--- src/rtl/ext_razor_monitor.sv ---
// Purpose: registers (optionally 0.75-scaled, `ifdef EXT_SCALE_EN) extrinsic as next a-priori value; counts Razor errors per frame and requests DVFS up/down.
// Latency: ba1_next/ba1_valid 1 cycle after the accepted sample; vdd_up/vdd_down pulse in the single EVAL cycle after the final strobe.
// Backpressure: none; samples outside RUN are dropped, start outside IDLE is ignored.
module ext_razor_monitor #(
  parameter int M             = 6,
  parameter int CNT_W         = 8,
  parameter int NUM_HALF_ITER = 16,
  parameter int THRESH        = 4
) (
  input  logic                Clock,
  input  logic                nReset,
  input  logic                start,
  input  logic                iter_valid,
  input  logic signed [M-1:0] be1_TrueQ,
  input  logic                Error_current_be1,
  output logic signed [M-1:0] ba1_next,
  output logic                ba1_valid,
  output logic [CNT_W-1:0]    err_count,
  output logic                vdd_up,
  output logic                vdd_down,
  output logic                busy
);

  localparam int SW = $clog2(NUM_HALF_ITER + 1);
  localparam logic [SW-1:0]    LAST     = SW'(NUM_HALF_ITER - 1);
  localparam logic [CNT_W-1:0] CNT_MAX  = '1;
  localparam logic [CNT_W-1:0] THRESH_C = CNT_W'(THRESH);

  typedef enum logic [1:0] {IDLE, RUN, EVAL} state_t;

  state_t             state, state_nxt;
  logic [SW-1:0]      strobe_cnt, strobe_nxt;
  logic [CNT_W-1:0]   err_nxt;
  logic               sample;
  logic               last_strobe;
  logic signed [M-1:0] scaled;

  assign sample      = (state == RUN) && iter_valid;
  assign last_strobe = sample && (strobe_cnt == LAST);

`ifdef EXT_SCALE_EN
  // x - x/4 never exceeds the input magnitude, so M bits hold the exact result
  assign scaled = be1_TrueQ - (be1_TrueQ >>> 2);
`else
  assign scaled = be1_TrueQ;
`endif

  always_comb begin
    state_nxt  = state;
    strobe_nxt = strobe_cnt;
    err_nxt    = err_count;
    case (state)
      IDLE: begin
        if (start) begin
          state_nxt  = RUN;
          strobe_nxt = '0;
          err_nxt    = '0;
        end
      end
      RUN: begin
        if (sample) begin
          strobe_nxt = strobe_cnt + SW'(1);
          if (Error_current_be1 && (err_count != CNT_MAX))
            err_nxt = err_count + CNT_W'(1);
          if (last_strobe)
            state_nxt = EVAL;
        end
      end
      EVAL:    state_nxt = IDLE;
      default: state_nxt = IDLE;
    endcase
  end

  always_ff @(posedge Clock or negedge nReset) begin
    if (!nReset) begin
      state      <= IDLE;
      strobe_cnt <= '0;
      err_count  <= '0;
      ba1_next   <= '0;
      ba1_valid  <= 1'b0;
      vdd_up     <= 1'b0;
      vdd_down   <= 1'b0;
      busy       <= 1'b0;
    end else begin
      state      <= state_nxt;
      strobe_cnt <= strobe_nxt;
      err_count  <= err_nxt;
      ba1_valid  <= sample;
      if (sample)
        ba1_next <= scaled;
      // decision uses err_nxt so an error on the final strobe is counted
      vdd_up     <= last_strobe && (err_nxt >= THRESH_C);
      vdd_down   <= last_strobe && (err_nxt == '0);
      busy       <= (state_nxt != IDLE);
    end
  end

endmodule

--- config.mk ---
export PLATFORM = ihp-sg13g2
export DESIGN_NAME = ext_razor_monitor
export DESIGN_NICKNAME = d
export VERILOG_FILES = /design/src/rtl/ext_razor_monitor.sv
export SDC_FILE = /design/constraint.sdc
export NUM_CORES = 1
export LEC_CHECK = 0
export BUFFER_PORTS_ARGS = -buffer_cell sg13g2_buf_2
export CAP_MARGIN = 10
export CELL_PAD_IN_SITES_DETAIL_PLACEMENT = 1
export CELL_PAD_IN_SITES_GLOBAL_PLACEMENT = 2
export CORE_MARGIN = 25
export CORE_UTILIZATION = 38
export CTS_CLUSTER_SIZE = 7
export DETAILED_ROUTE_END_ITERATION = 7
export GPL_ROUTABILITY_DRIVEN = 0
export PLACE_DENSITY = 0.81
export REMOVE_ABC_BUFFERS = 1
export SYNTH_ARGS = -nofsm -noshare
export SYNTH_HDL_FRONTEND = slang
export SYNTH_SLANG_ARGS = --single-unit
--- constraint.sdc ---
create_clock -name Clock -period 3.3 [get_ports Clock]
set_input_delay 0.33 -clock Clock [delete_from_list [all_inputs] [get_ports Clock]]
set_output_delay 0.33 -clock Clock [all_outputs]
set_load 0.05 [all_outputs]
==> results of run 1 <==
## cell type report
| type | count | area, µm² | area share [%] |
|---|---|---|---|
| clock buffer | 5 | 72.6 | 2.84 |
| multi-input combinational | 86 | 885 | 34.7 |
| timing repair buffer | 33 | 290 | 11.4 |
| sequential | 25 | 1220 | 47.9 |
| inverter | 12 | 65.3 | 2.56 |
| clock inverter | 3 | 16.3 | 0.639 |
## Yosys cell counts
cell type,instances
a21o_1,4
inv_1,12
a22oi_1,4
nand2b_1,5
nor4_1,2
xnor2_1,1
nor2b_2,1
and2_1,3
nor2_1,7
mux2_1,7
dfrbpq_1,25
a21oi_1,5
nand3_1,8
nor4_2,1
nand2_1,10
and4_1,2
o21ai_1,13
or2_1,1
nand4_1,8
nor3_1,4
buf_2,1
## worst min-delay path by stage
stage | endpoint | slack, ns
final | strobe_cnt[4] | 0.32
after detailed placement | strobe_cnt[4] | 0.31
after CTS | ba1_next[0] | 0.32
after floorplan | strobe_cnt[4] | 0.27
after global placement | strobe_cnt[4] | 0.28
after global routing | ba1_next[0] | 0.32
## per-layer routing
layer	up-vias	global-route usage (%)	wire length, µm
Metal4	0	0	6
Metal1	542	-	-
Metal2	463	10.3	2420
Metal3	2	7.01	2210
Metal5	-	0	0
## flip-flops by register name, indices dropped and copies added (netlist names)
register	cells
ba1_next	6
ba1_valid	1
busy	1
err_count	8
state	2
strobe_cnt	5
vdd_down	1
vdd_up	1
## critical path, delay by kind of cell, from the launching register on
kind,cells,cell delay (ns)
AND/OR/NAND/NOR,4,0.70
AO/OA/AOI/OAI,1,0.20
flip-flops,1,0.27
## where the power goes
| part | total [mW] | internal (mW) | switching [mW] |
|---|---|---|---|
| sequential | 0.584 | 0.523 | 0.0610 |
| combinational | 0.299 | 0.107 | 0.192 |
| clock | 0.129 | 0.0588 | 0.0697 |
| total | 1.01 | 0.688 | 0.323 |
## logic make-up (layout without fill, tap and decap cells)
group,Yosys count,count (layout),share of synthesized area [%]
AOI/OAI and AO/OA,26,26,11.8
xor gates and xnor gates,1,1,0.664
buffers and inverters,13,53,3.41
DFF,25,25,56.1
muxes,7,7,5.81
and+or+nand+nor,52,52,22.3
==> metrics.txt, run 1 <==
root buffer cell buf_4; critical-path cell list and4_1 > nand4_1 > o21ai_1 > nand4_1 > nor4_2; Fillers between 300 and 400; number of port buffers 28; post-CTS setup buffers 0; Final setup viols 0; Synth top area share 56.1%; Area Growth Syn to Fin 16.9%; power consumption 1.01 mW; Post-DP HPWL 3.76 mm; Synth area leaders dfrbpq_1 (56%), mux2_1 (5.8%), o21ai_1 (5.4%); Worst R2R Start err_count[0]; synth warn 1; Least-Margin Pin Slew about 0.25 ns; Synth Cell Area 0.00218 mm²; first-pass GRT wire length around 7.4 mm; Synth Register Bits 25; # IOs 29; Clock Skew 0.00759 ns; H-tree levels 2; Worst Hold Slack 0.316 ns; largest net degree at the start of global routing 9; post-route setup slack 1.99 ns; worst-path maximum fanout 8; r2r worst-path depth 5; outcome finished, final reports clean; commonest non-fill, non-tap cell in the layout buf_2; overall die width 126 µm; critical path endpoint category register; die height roughly 130 µm; CP max stage delay 0.27 ns; Via density just over 6; FP Rows 19; Avg Cell Area, Syn around 18 µm²; Final period util slightly below 40%; DRC errors left 0; share of the yosys chip area belonging to registers 56.1%; drt total wl 4.63 mm; # hold bufs at CTS 0; Initial Util around two fifths; Worst-path clk slew 0.05 ns; most frequent cells in the layout buf_2 (28), dfrbpq_1 (25), inv_1 (15), o21ai_1 (13), nand2_1 (10); Antenna Cells 0; CTS tree built; CP startpoint err_count[0]; Peak VDD IR 5.32 mV; crit path to vdd_down; Core Area 0.00541 mm²; via count 1007; RSZ-0062 raised after global routing no; ratio of cells with drive above 1 in the final layout 21.3%; Setup TNS 0 ns; Layout Cells excl Fill 164; final core utilization a little under half; number of hold violations in the final report 0; Post-Synthesis Cells 124; dpl cells between 150 and 200; Placed Area 0.00247 mm²; total global-route track usage 4.24%; # resized after CTS 0; R2R Setup Slk 1.99 ns; antenna violations before repair 0; Synth area leader dfrbpq_1; post-route ant nets 0; post-place setup slack about 1.9 ns; maximum clock insertion buffer count 2; Slew headroom approximately 90%; max-fanout violation count 0; clock buffer count from CTS 5; Iter 0 DRT Violations 57; CP arrival 1.36 ns; Well Taps 0; fin area around 0.0026 mm²; cell area power density between 300 and 400 mW/mm²; CP max stage cell dfrbpq_1; fin nets 174; Hold WC Path Type reg -> reg; kind of critical path reg -> reg; CP dominant cell by count nand4_1; total grt overflow 0; die area around 0.016 mm²; static leakage 175 nW; First-pass DRT Iterations 3; Clock Latency Late Sink about 0.20 ns; clock sink count 25; Cell variety after synth 21; element type at the critical path start register; FF-to-FF End vdd_down; final-report max-slew violation count 0; max_cap viols 0; fin crit period between 1 and 1.5 ns; worst path required time 3.35 ns; routed length per instance 28.3 µm; number of global-route vias before repair 1110; worst hold path depth 2; worst hold start strobe_cnt[4]; FMAX 765 MHz
Note: power is estimated with default switching activity, not from simulation.
==> inputs of run 2 (changes only) <==
--- a/config.mk
+++ b/config.mk
@@ -5,16 +5,17 @@
 export SDC_FILE = /design/constraint.sdc
 export NUM_CORES = 1
 export LEC_CHECK = 0
+export ABC_AREA = 1
 export BUFFER_PORTS_ARGS = -buffer_cell sg13g2_buf_2
 export CAP_MARGIN = 10
 export CELL_PAD_IN_SITES_DETAIL_PLACEMENT = 1
 export CELL_PAD_IN_SITES_GLOBAL_PLACEMENT = 2
 export CORE_MARGIN = 25
-export CORE_UTILIZATION = 38
+export CORE_UTILIZATION = 31
 export CTS_CLUSTER_SIZE = 7
 export DETAILED_ROUTE_END_ITERATION = 7
 export GPL_ROUTABILITY_DRIVEN = 0
-export PLACE_DENSITY = 0.81
+export PLACE_DENSITY = 0.72
 export REMOVE_ABC_BUFFERS = 1
 export SYNTH_ARGS = -nofsm -noshare
 export SYNTH_HDL_FRONTEND = slang
==> constraint.sdc (replaced) <==
create_clock -name Clock -period 1.1 [get_ports Clock]
set_input_delay 0.11 -clock Clock [delete_from_list [all_inputs] [get_ports Clock]]
set_output_delay 0.11 -clock Clock [all_outputs]
set_load 0.05 [all_outputs]
==> run 2 against run 1 <==
Compared with the run above: the flow now finishes with violations (negative setup slack); fmax rose by 7.4%; clock power rose to 2.9 times the previous value; worst setup slack worse by 2.1 ns; global-route usage fell by 0.45 points; flip-flop and latch count unchanged; core utilization down 3.9 points; die area increased by 9.0%; via count grew 2.7%; clock skew is 0.0029 ns lower; design area rose by 8.6%; critical path depth up 4; sequential power rose to 2.9 times the previous value; largest cell class unchanged; largest power group unchanged.
==> metrics.txt, run 2 <==
Post-Synthesis Cells 119; Synth area leaders dfrbpq_1 (60%), nand2_1 (8.8%), mux2_2 (5.8%); Worst R2R Start state[0]; die height 131 µm; post-route setup slack -0.118 ns; Antenna Cells 0; CP arrival between 1 and 1.5 ns; clock sink count 25; DRC errors left 0; Initial Util about 32%; fin crit period ~1.2 ns; antenna violations before repair 0; Hold WC Path Type in -> reg; worst-path maximum fanout 3; Via density 5.22; Core Area 0.00640 mm²; synth warn 1; power consumption 3.20 mW; CP max stage delay 0.21 ns; Worst Hold Slack 0.120 ns; kind of critical path reg -> reg; Post-synth top cells dfrbpq_1 (25), nand2_1 (25), inv_1 (12), nor2_1 (12), nand3_1 (8); Least-Margin Pin Slew about 0.23 ns; # IOs 29; Synth Cell Area 0.00205 mm²; H-tree levels 2; biggest regs err_count (8), ba1_next (6), strobe_cnt (5); FMAX 821 MHz; Synth area leader dfrbpq_1; die area around 0.017 mm²; CTS tree built; via count roughly 1.0k; Worst-path clk slew roughly 0.050 ns; commonest non-fill, non-tap cell in the layout buf_1; Clock Latency Late Sink 0.19 ns; FP Rows 21; Synth top area share 59.7%; element type at the critical path start register; overall die width 131 µm; Final setup viols 4; Clock Skew 0.00467 ns; max FFs per register 8; Iter 0 DRT Violations between 40 and 50; max_cap viols 0; max-fanout violation count 0; worst hold start be1_TrueQ[2]; share of the yosys chip area belonging to registers 59.7%; Post-DP HPWL 3.80 mm; First-pass DRT Iterations 3; Avg Cell Area, Syn between 15 and 20 µm²; routed length per instance about 24 µm; maximum clock insertion buffer count 2; clock buffer count from CTS 5; first-pass GRT wire length 7.26 mm; static leakage 218 nW; Well Taps 0; number of port buffers 28; Synth Register Bits 25; Peak VDD IR 5.75 mV; drt total wl ~4.7 mm; Setup TNS -0.312 ns; post-route ant nets 0; number of global-route vias before repair 1114; Area Growth Syn to Fin 35.2%; total grt overflow 0; Cell variety after synth 19; final core utilization 43.3%; root buffer cell buf_4; largest net degree at the start of global routing 9; RSZ-0062 raised after global routing yes; final-report max-slew violation count 0; worst path required time 1.17 ns; Slew headroom around 91%; top_reg_cell synth dfrbpq_1; failing checks negative setup slack; post-place setup slack -0.198 ns; ratio of cells with drive above 1 in the final layout 32.3%; Top reg by flops err_count; Final period util 111%; number of hold violations in the final report 0; CP max stage cell dfrbpq_2; cell area power density 1160 mW/mm²; critical path endpoint category register; critical-path cell list buf_1 > nand2b_1 > nor3_2 > nand3_1 > nor2b_2 > nand2_2 > o21ai_1 > nand2_2 > nor3_2; CP startpoint state[0]; outcome complete, but fails checks; most frequent cells in the layout buf_1 (42), buf_2 (29), dfrbpq_1 (23), nand2_1 (16), inv_1 (15); fin nets 208; R2R Setup Slk -0.12 ns; total global-route track usage approximately 3.8%
==> run 2: cell types whose count changed after synthesis, sizes merged, moves of 3 or more <==
cell    delta
and2       -3
nor2b      +8
nor4       -3
nand2     +16
nand4      -6
nor2       +6
a22oi      -3
o21ai     -11
a21o       -4
nand2b     -3
==> run 2: final cells by class <==
cell class	count	area (µm²)
Inverter	14	83.5
Timing Repair Buffer	71	568
Clock inverter	3	16.3
Fill cell	475	3630
Multi-Input combinational cell	80	806
Sequential cell	25	1230
Clock buffer	5	72.6
==> run 2: worst max-delay path: cells and delay by family (launching register included) <==
kind / cells / cell delay [ns]
AND/OR/NAND/NOR: 7 / 0.74
flip-flops: 1 / 0.21
AO/OA/AOI/OAI: 1 / 0.08
buffers and inverters: 1 / 0.07
==> run 2: metrics by stage <==
step | std cells | area (µm²)
global placement | 187 | 2600
global route | 198 | 2770
finish | 198 | 2770
CTS | 198 | 2730
detailed placement | 187 | 2600
floorplan | 119 | 2050
==> run 2: logic make-up (layout without fill, tap and decap cells) <==
group / after synthesis / count (layout) / synth area share, %
buffers and inverters: 14 / 93 / 4.07
DFF: 25 / 25 / 59.7
muxes: 6 / 6 / 5.84
and+or+nand+nor: 64 / 64 / 25.9
AOI/OAI and AO/OA: 10 / 10 / 4.51
==> run 2: final timing paths <==
check                           endpoint  cells past startpoint
max in group asynchronous      ba1_valid                      2
min                          ba1_next[2]                      2
max                             vdd_down                      9
min reg2reg                strobe_cnt[2]                      2
min in group asynchronous   err_count[2]                      1
max reg2reg                     vdd_down                      9
==> run 2: repair_timing <==
item,CTS,global route
pin swaps,5,7
hold buffers,0,0
setup buffers,3,1
gates resized for setup,5,13
endpoints found under the setup margin,5,9
==> run 2: report_power, final <==
part / switching, mW / total, mW / internal [mW]
clock network: 0.201 / 0.378 / 0.176
logic: 0.690 / 1.12 / 0.425
registers: 0.0974 / 1.71 / 1.61
==> run 2: layer usage <==
layer / track usage, % / part of all wire (%) / wire (µm) / up-vias
Metal1: - / - / - / 565
Metal2: 9.59 / 58 / 2730 / 467
Metal3: 5.96 / 42 / 1960 / 2
Metal4: 0 / 0.085 / 4 / 0
Metal5: 0 / 0 / 0 / -
==> inputs of run 3 (changes only) <==
--- a/config.mk
+++ b/config.mk
@@ -11,11 +11,11 @@
 export CELL_PAD_IN_SITES_DETAIL_PLACEMENT = 1
 export CELL_PAD_IN_SITES_GLOBAL_PLACEMENT = 2
 export CORE_MARGIN = 25
-export CORE_UTILIZATION = 31
+export CORE_UTILIZATION = 37
 export CTS_CLUSTER_SIZE = 7
 export DETAILED_ROUTE_END_ITERATION = 7
 export GPL_ROUTABILITY_DRIVEN = 0
-export PLACE_DENSITY = 0.72
+export PLACE_DENSITY = 0.81
 export REMOVE_ABC_BUFFERS = 1
 export SYNTH_ARGS = -nofsm -noshare
 export SYNTH_HDL_FRONTEND = slang
==> constraint.sdc (replaced) <==
create_clock -name Clock -period 1.6 [get_ports Clock]
set_input_delay 0.16 -clock Clock [delete_from_list [all_inputs] [get_ports Clock]]
set_output_delay 0.16 -clock Clock [all_outputs]
set_load 0.05 [all_outputs]
==> run 3 against run 2 <==
Compared with the run above: the run now ends clean; critical endpoint unchanged; critical path type unchanged; core utilization grew 2.5 points; hold slack gained 0.047 ns; fmax shrank 7.9%.
==> metrics.txt, run 3 (same netlist as run 2, synthesis figures left out) <==
CP startpoint err_count[0]; fin crit period 1.32 ns; biggest regs err_count (8), ba1_next (6), strobe_cnt (5); Antenna Cells 0; max-fanout violation count 0; Hold WC Path Type in -> async; element type at the critical path start register; Initial Util just under 40%; FMAX around 760 MHz; routed length per instance around 26 µm; clock sink count 25; die height around 120 µm; most frequent cells in the layout buf_2 (28), nand2_1 (25), dfrbpq_1 (25), inv_1 (15), nor2_1 (12); antenna violations before repair 0; Slew headroom roughly nine tenths; FF-to-FF End vdd_down; number of hold violations in the final report 0; fin nets 170; drt total wl 4.23 mm; number of port buffers 28; die area roughly 0.015 mm²; via count approximately 890; CP top delay family simple AND/OR/NAND/NOR gates; R2R Setup Slk 0.28 ns; critical-path cell list nand2_1 > nor2b_1 > nand3_1 > nand3_1 > nor2b_2 > nand2_1 > nand2_1 > nand2_1 > nand2_1 > nor3_1; Core Area around 0.0053 mm²; Clock Latency Late Sink 0.19 ns; # hold bufs at CTS 0; max_cap viols 0; Final setup viols 0; Final period util 82.7%; Worst-path clk slew approximately 0.050 ns; worst path bufs/invs 0; static leakage about 180 nW; post-CTS setup buffers 0; fin area 0.00243 mm²; CP arrival 1.39 ns; total grt overflow 0; worst-path maximum fanout 6; first-pass GRT wire length 6.57 mm; Least-Margin Pin Slew 0.248 ns; CP dominant cell by count nand2_1; Layout Cells excl Fill 160; overall die width 124 µm; Clock Skew 0.00439 ns; kind of critical path reg -> reg; Fillers 382; FP Rows 19; commonest non-fill, non-tap cell in the layout buf_2; number of global-route vias before repair 1031; CTS tree built; max FFs per register 8; power consumption around 2.1 mW; Setup TNS 0 ns; Iter 0 DRT Violations 34; # resized after CTS 0; dpl cells 152; RSZ-0062 raised after global routing no; Top reg by flops err_count; critical path endpoint category register; Area Growth Syn to Fin 18.5%; Crit. path cell count 10; CP max stage delay 0.26 ns; final-report max-slew violation count 0; worst path required time 1.66 ns; First-pass DRT Iterations 4; final core utilization a little under half; Placed Area 0.00234 mm²; Post-DP HPWL 3.38 mm; Well Taps 0; total global-route track usage 3.81%; crit path to vdd_down; maximum clock insertion buffer count 2; r2r worst-path depth 10; post-route ant nets 0; # IOs 29; root buffer cell buf_4; Peak VDD IR 4.31 mV; CP max stage cell dfrbpq_1; largest net degree at the start of global routing 9; H-tree levels 2; ratio of cells with drive above 1 in the final layout 28.7%; Worst R2R Start err_count[0]; Via density 5.57; DRC errors left 0; outcome finished, final reports clean; cell area power density 862 mW/mm²; clock buffer count from CTS 5
run 3: changes by cell type in the layout (fill, tap and decap cells not counted), moves of 4 or more:
cell | previous run | this run
buf_1 | 42 | 5
nand2_1 | 16 | 25
nand2_2 | 10 | 1
nor2_1 | 8 | 12
nor2_2 | 5 | 1
run 3: worst register-to-register path, delay by kind of cell, from the launching register on:
kind	cells	stage delay, ns
flip-flops	1	0.26
AND/OR/NAND/NOR	10	0.92
run 3: metrics by stage:
stage | hold WS, ns | worst slack (ns)
2_1_floorplan | 0.257 | 0.371
3_3_place_gp | 0.275 | 0.326
3_5_place_dp | 0.282 | 0.303
5_1_grt | 0.156 | 0.0704
4_1_cts | 0.162 | 0.276
6_report | 0.167 | 0.277
run 3: worst min-delay path by stage:
stage            startpoint      endpoint  slack [ns]  cells after the start
5_1_grt        be1_TrueQ[1]   ba1_next[1]        0.16                      2
3_5_place_dp       state[1]          busy        0.28                      1
3_3_place_gp       state[1]          busy        0.27                      1
4_1_cts        be1_TrueQ[1]   ba1_next[1]        0.16                      2
2_1_floorplan        nReset   ba1_next[0]        0.26                      0
6_report             nReset  err_count[4]        0.17                      1
run 3: metal layers:
metal   GRT usage, %  wire length (µm)
Metal2          9.34              2360
Metal3          6.24              1870
Metal4             0                 2
Metal5             0                 0
run 3: cell type report:
| type | count | area (µm²) | share of cell area (%) |
|---|---|---|---|
| Sequential cell | 25 | 1220 | 50.4 |
| Multi-Input combinational cell | 80 | 744 | 30.6 |
| Inverter | 14 | 83.5 | 3.43 |
| Clock inverter | 3 | 16.3 | 0.672 |
| Clock buffer | 5 | 72.6 | 2.99 |
| Timing Repair Buffer | 33 | 290 | 11.9 |
run 3: power by group:
part / switching (mW) / total (mW) / internal [mW]
clock: 0.142 / 0.264 / 0.121
combinational: 0.413 / 0.639 / 0.226
sequential: 0.0865 / 1.19 / 1.11
total: 0.642 / 2.10 / 1.45
